==> src/rtl/rs_berl_ibm.sv <==
// rs_berl_ibm: inversionless Berlekamp-Massey key-equation solver (Lambda, L, fail).
// Define RS_BERL_IBM_OMEGA_EN to also compute the error evaluator Omega(x) in T extra cycles.
module rs_berl_ibm #(
  parameter int unsigned T    = 8,
  parameter int unsigned M    = 8,
  parameter logic [M:0]  POLY = 9'h11D,
  parameter int unsigned LW   = $clog2(2*T+1)
) (
  input  logic                 clk,
  input  logic                 clr,
  input  logic                 in_valid,
  output logic                 in_ready,
  input  logic [2*T*M-1:0]     syndromes,
  output logic                 out_valid,
  input  logic                 out_ready,
  output logic [(T+1)*M-1:0]   lambda,
  output logic [T*M-1:0]       omega,
  output logic [LW-1:0]        err_len,
  output logic                 fail
);

  localparam int unsigned PW = 2*M - 1;

  typedef enum logic [2:0] {
    S_IDLE,
    S_DISC,
    S_UPD,
    S_DONE
`ifdef RS_BERL_IBM_OMEGA_EN
    , S_OMEGA
`endif
  } state_t;

  // Carry-less M x M product followed by reduction modulo POLY.
  function automatic logic [M-1:0] gf_mul(input logic [M-1:0] a, input logic [M-1:0] b);
    logic [PW-1:0] p;
    p = '0;
    for (int i = 0; i < int'(M); i++)
      if (b[i]) p = p ^ (PW'(a) << i);
    for (int k = int'(PW) - 1; k >= int'(M); k--)
      if (p[k]) p = p ^ (PW'(POLY) << (k - int'(M)));
    return p[M-1:0];
  endfunction

  state_t        state_q, state_d;
  logic [M-1:0]  synd_q  [2*T];
  logic [M-1:0]  synd_d  [2*T];
  logic [M-1:0]  lam_q   [T+1];
  logic [M-1:0]  lam_d   [T+1];
  logic [M-1:0]  b_q     [T+1];
  logic [M-1:0]  b_d     [T+1];
  logic [M-1:0]  gamma_q, gamma_d;
  logic [M-1:0]  delta_q, delta_d;
  logic [LW-1:0] l_q, l_d;
  logic [LW-1:0] r_q, r_d;
  logic          in_ready_q, in_ready_d;
  logic          out_valid_q, out_valid_d;
  logic          fail_q, fail_d;
  logic [M-1:0]  disc_c;
`ifdef RS_BERL_IBM_OMEGA_EN
  logic [M-1:0]  om_q [T];
  logic [M-1:0]  om_d [T];
`endif

  // Shared T+1 multiply lanes: sum of Lambda_j * S_(r-j); r_q doubles as the Omega index.
  always_comb begin
    logic [M-1:0] sel;
    disc_c = '0;
    for (int j = 0; j <= int'(T); j++) begin
      sel = '0;
      for (int k = 0; k < int'(2*T); k++)
        if (int'(r_q) - j == k) sel = synd_q[k];
      disc_c = disc_c ^ gf_mul(lam_q[j], sel);
    end
  end

  // Next-state and datapath updates.
  always_comb begin
    logic          fin;
    logic [LW-1:0] deg;
    fin     = 1'b0;
    deg     = '0;
    state_d = state_q;
    synd_d  = synd_q;
    lam_d   = lam_q;
    b_d     = b_q;
    gamma_d = gamma_q;
    delta_d = delta_q;
    l_d     = l_q;
    r_d     = r_q;
    fail_d  = fail_q;
`ifdef RS_BERL_IBM_OMEGA_EN
    om_d    = om_q;
`endif
    case (state_q)
      S_IDLE: begin
        if (in_valid) begin
          for (int k = 0; k < int'(2*T); k++) synd_d[k] = syndromes[k*M +: M];
          lam_d    = '{default: '0};
          lam_d[0] = M'(1);
          b_d      = '{default: '0};
          b_d[0]   = M'(1);
          gamma_d  = M'(1);
          delta_d  = '0;
          l_d      = '0;
          r_d      = '0;
          state_d  = S_DISC;
        end
      end
      S_DISC: begin
        delta_d = disc_c;
        state_d = S_UPD;
      end
      S_UPD: begin
        lam_d[0] = gf_mul(gamma_q, lam_q[0]);
        for (int j = 1; j <= int'(T); j++)
          lam_d[j] = gf_mul(gamma_q, lam_q[j]) ^ gf_mul(delta_q, b_q[j-1]);
        if ((delta_q != '0) && ({l_q, 1'b0} <= {1'b0, r_q})) begin
          b_d     = lam_q;
          l_d     = r_q + LW'(1) - l_q;
          gamma_d = delta_q;
        end else begin
          b_d[0] = '0;
          for (int j = 1; j <= int'(T); j++) b_d[j] = b_q[j-1];
        end
        r_d     = r_q + LW'(1);
        state_d = S_DISC;
        if (r_q == LW'(2*T-1)) begin
`ifdef RS_BERL_IBM_OMEGA_EN
          r_d     = '0;
          state_d = S_OMEGA;
`else
          state_d = S_DONE;
          fin     = 1'b1;
`endif
        end
      end
`ifdef RS_BERL_IBM_OMEGA_EN
      S_OMEGA: begin
        for (int i = 0; i < int'(T); i++)
          if (int'(r_q) == i) om_d[i] = disc_c;
        r_d = r_q + LW'(1);
        if (r_q == LW'(T-1)) begin
          state_d = S_DONE;
          fin     = 1'b1;
        end
      end
`endif
      S_DONE: begin
        if (out_ready) state_d = S_IDLE;
      end
      default: state_d = S_IDLE;
    endcase

    // Flag an uncorrectable pattern from the final Lambda as DONE is entered.
    if (fin) begin
      for (int j = 0; j <= int'(T); j++)
        if (lam_d[j] != '0) deg = LW'(j);
      fail_d = (l_d > LW'(T)) || (deg != l_d);
    end

    in_ready_d  = (state_d == S_IDLE);
    out_valid_d = (state_d == S_DONE);
  end

  always_ff @(posedge clk or posedge clr) begin
    if (clr) begin
      state_q     <= S_IDLE;
      synd_q      <= '{default: '0};
      lam_q       <= '{default: '0};
      b_q         <= '{default: '0};
      gamma_q     <= '0;
      delta_q     <= '0;
      l_q         <= '0;
      r_q         <= '0;
      in_ready_q  <= 1'b1;
      out_valid_q <= 1'b0;
      fail_q      <= 1'b0;
`ifdef RS_BERL_IBM_OMEGA_EN
      om_q        <= '{default: '0};
`endif
    end else begin
      state_q     <= state_d;
      synd_q      <= synd_d;
      lam_q       <= lam_d;
      b_q         <= b_d;
      gamma_q     <= gamma_d;
      delta_q     <= delta_d;
      l_q         <= l_d;
      r_q         <= r_d;
      in_ready_q  <= in_ready_d;
      out_valid_q <= out_valid_d;
      fail_q      <= fail_d;
`ifdef RS_BERL_IBM_OMEGA_EN
      om_q        <= om_d;
`endif
    end
  end

  always_comb begin
    lambda = '0;
    for (int j = 0; j <= int'(T); j++) lambda[j*M +: M] = lam_q[j];
  end

`ifdef RS_BERL_IBM_OMEGA_EN
  always_comb begin
    omega = '0;
    for (int i = 0; i < int'(T); i++) omega[i*M +: M] = om_q[i];
  end
`else
  assign omega = '0;
`endif

  assign in_ready  = in_ready_q;
  assign out_valid = out_valid_q;
  assign err_len   = l_q;
  assign fail      = fail_q;

endmodule

==> config.mk <==
export PLATFORM = ihp-sg13g2
export DESIGN_NAME = rs_berl_ibm
export DESIGN_NICKNAME = d
export VERILOG_FILES = /design/src/rtl/rs_berl_ibm.sv
export SDC_FILE = /design/constraint.sdc
export NUM_CORES = 2
export LEC_CHECK = 0
export BUFFER_PORTS_ARGS = -buffer_cell sg13g2_buf_2
export CAP_MARGIN = 5
export CORE_MARGIN = 17
export CORE_UTILIZATION = 61
export CTS_BUF_LIST = sg13g2_buf_8
export CTS_CLUSTER_DIAMETER = 30
export DETAILED_ROUTE_END_ITERATION = 6
export PLACE_DENSITY = 0.8
export SLEW_MARGIN = 40
export SYNTH_ARGS = -nofsm -noshare
export SYNTH_HDL_FRONTEND = slang
export SYNTH_SLANG_ARGS = --single-unit
==> constraint.sdc <==
create_clock -name clk -period 10.43 [get_ports clk]
set_input_delay 0 -clock clk [delete_from_list [all_inputs] [get_ports clk]]
set_output_delay 0 -clock clk [all_outputs]
set_load 0.05 [all_outputs]
==> metrics.cfg <==
[route]
drt-initial-drc-count=7416
routed_wl_mm=284
wl_per_cell_um=37.0
vias=55795
dr.pass1.iters=7
vias_per_cell=7.28
drt.antenna.violating_nets=0
drc=0

[timing]
fin_tns_setup_ns=0
min_period_over_period_pct=47.6
setup_violations=0
fmaxAchievable_ghz=0.202
timing.hold.ws_ns=0.00224
rsz0062_at_grt=no
finClkSkew_ns=0.0499
drv_fanout=1
hold_violations=0
period_needed_ns=4.96
max-slew-margin-rel_pct=59.1
drv_slew=0
worst-slew-pin-transition_ns=1.03

[synthesis]
synth.area.top_cells=xnor2_1 (23%), dfrbpq_1 (16%), nand2_1 (15%), xor2_1 (5.8%), buf_1 (4.7%)
yosysWarningCount=1
synth_commonest_cells=nand2_1 (1,776), xnor2_1 (1,402), buf_1 (575)
yosys.area.top_type=xnor2_1
synth_area_per_cell_um2=12.2
synth_top_flop_cell=dfrbpq_1
yosysUniqueCellTypes=39
yosysMostFrequentCell=nand2_1
syn_inst=7199
syn_area_mm2=0.0881
ys_seq_area_share_pct=16.4
synth_seq_cells=295
synth_top_cell_area_share_pct=23.1

[global_routing]
grt_start_max_net_pins=17
grt_pass1_wl_mm=404
track_usage_pct=20.4
grt.overflow.total=0
grt_pass1_vias=51094
antenna_found_initial=0

[cells_and_area]
finish.net_count=7746
seq_area_mm2=0.0145
fill_cells=7531
layout-drive-gt1-share_pct=4.92
multi_input_area_mm2=0.0618
syn_to_final_growth_pct=4.27
antenna_cells=0

[clock_network]
post-cts-setup-buffer-count=0
cts_sinks=295
cts_tree=built
cts_made_buffers=91
htree_levels=4
cts_resized=0
ctsRootBufferMaster=buf_8
clock_latency_ns=0.41
clockBufferDepth=3
clk_pin_slew_ns=0.03

[placement]
hpwl_mm=218
io_buffers=211
routabilityCongestion=0.710

[die]
nWellTaps=0
die_x_um=414
ios=276
dieHeight_um=414
rows=100
die_area_mm2=0.171
coreArea_mm2=0.144
start_util_pct=61.4

[setup_path]
path_class=register to register
crit_top_cell=xnor2_1
arrival_ns=5.19
path_cells=buf_1, buf_1, buf_1, buf_1, buf_1, buf_1, buf_1, buf_1, nor2b_1, and3_1, nor4_1, nand4_1, nand2_1, xor2_1, xnor2_1, xnor2_1, xnor2_1, xnor2_1, xnor2_1, xnor2_1, xnor2_1, xnor2_1, xnor2_1, o21ai_1
critPathCaptureType=register
worstReg2RegStart=r_q[4]$_DFFE_PP0P_
cp.required_ns=10.66
worstSetupStartpoint=r_q[4]$_DFFE_PP0P_
path_max_fanout=8
reg2reg_slack_ns=5.47
cpMaxStageDelayCell=nand4_1
cpPeakStageDelay_ns=0.73
critPathLaunchType=register

[hold_path]
hold_path_class=primary input to async pin

[outcome]
outcome=finished, violations left
violations=fanout limit

[run]
maxCapViolations=0

## metal layers
metal | vias to the layer above | wire [um] | GRT usage [%]
Metal3 | 5938 | 116000 | 31.0
Metal1 | 24179 | - | -
Metal5 | - | 8760 | 1.16
Metal4 | 923 | 52200 | 6.25
Metal2 | 24755 | 107000 | 44.9
## kinds of logic after synthesis
kind of cell    Yosys count  synth area share, %
compound gates         1057                 12.4
xor+xnor               1757                 28.9
buf+inv                1210                 13.5
flops                   295                 16.4
mux                     168                 3.50
other cells               1              0.00824
simple gates           2711                 25.3
## placed cells by master (no fill, tap or decap), drive strengths merged
| master | netlist | final |
|---|---|---|
| a21o | 99 | 99 |
| a21oi | 193 | 193 |
| a221oi | 55 | 55 |
| a22oi | 346 | 346 |
| and2 | 40 | 40 |
| and3 | 27 | 27 |
| and4 | 50 | 50 |
| buf | 1004 | 1192 |
| dfrbpq | 295 | 295 |
| dlygate4sd3 | 0 | 181 |
| inv | 206 | 243 |
| mux2 | 166 | 166 |
| mux4 | 2 | 2 |
| nand2 | 1781 | 1781 |
| nand2b | 59 | 59 |
| nand3 | 109 | 109 |
| nand3b | 70 | 70 |
| nand4 | 75 | 75 |
| nor2 | 151 | 151 |
| nor2b | 51 | 51 |
| nor3 | 130 | 130 |
| nor4 | 104 | 104 |
| o21ai | 364 | 364 |
| or2 | 47 | 47 |
| or3 | 10 | 10 |
| or4 | 7 | 7 |
| tielo | 1 | 64 |
| xnor2 | 1402 | 1402 |
| xor2 | 355 | 355 |
## worst max-delay path: cells and delay by family, from the launching register on
family | cells | cell delay, ns
buffers and inverters | 8 | 1.65
AND/OR/NAND/NOR | 5 | 1.32
AO/OA/AOI/OAI | 1 | 0.09
flip-flops | 1 | 0.22
XOR/XNOR | 10 | 1.51
## path summary, 6_finish.rpt
path	to	cells after the start
max reg2reg	delta_q[2]$_DFFE_PP0P_	24
min in group clk	synd_q[37]$_DFFE_PP0P_	4
min	lambda[3]$_DFFE_PP0P_	2
max in group asynchronous	lambda[50]$_DFF_PP0_	9
min reg2reg	b_q[8]$_DFFE_PP0P_	2
max	delta_q[2]$_DFFE_PP0P_	24
## final cells by class
class	count	share of cell area [%]
Multi-Input combinational cell	5693	67.2
Inverter	206	1.23
Tie cell	64	0.505
Clock inverter	37	0.308
Timing Repair Buffer	1263	12.2
Sequential cell	295	15.7
Clock buffer	110	2.82
## sequential cells by signal, summed over array words and instances, names as in the netlist
register,count
state_q,2
r_q,5
b_q,64
delta_q,8
gamma_q,8
out_valid,1
synd_q,128
lambda,72
fail,1
err_len,5
in_ready,1
## stage by stage
stage	cell area, um^2	util [%]	setup slack (ns)	instances
finish	91900	64.0	5.47	7668
global route	91900	64.0	5.14	7668
CTS	91000	63.4	5.73	7616
detailed placement	86100	60.0	5.81	7340
global placement	86100	60.0	6.00	7340
floorplan	88600	-	5.25	7262
## repair_timing
action	in CTS	in global routing
hold buffers	129	52
endpoints found under the setup margin	0	0
hold endpoints to repair	132	52
Power is not shown: default switching activity piles up to over one toggle a cycle in this logic, so the estimate is an artifact.
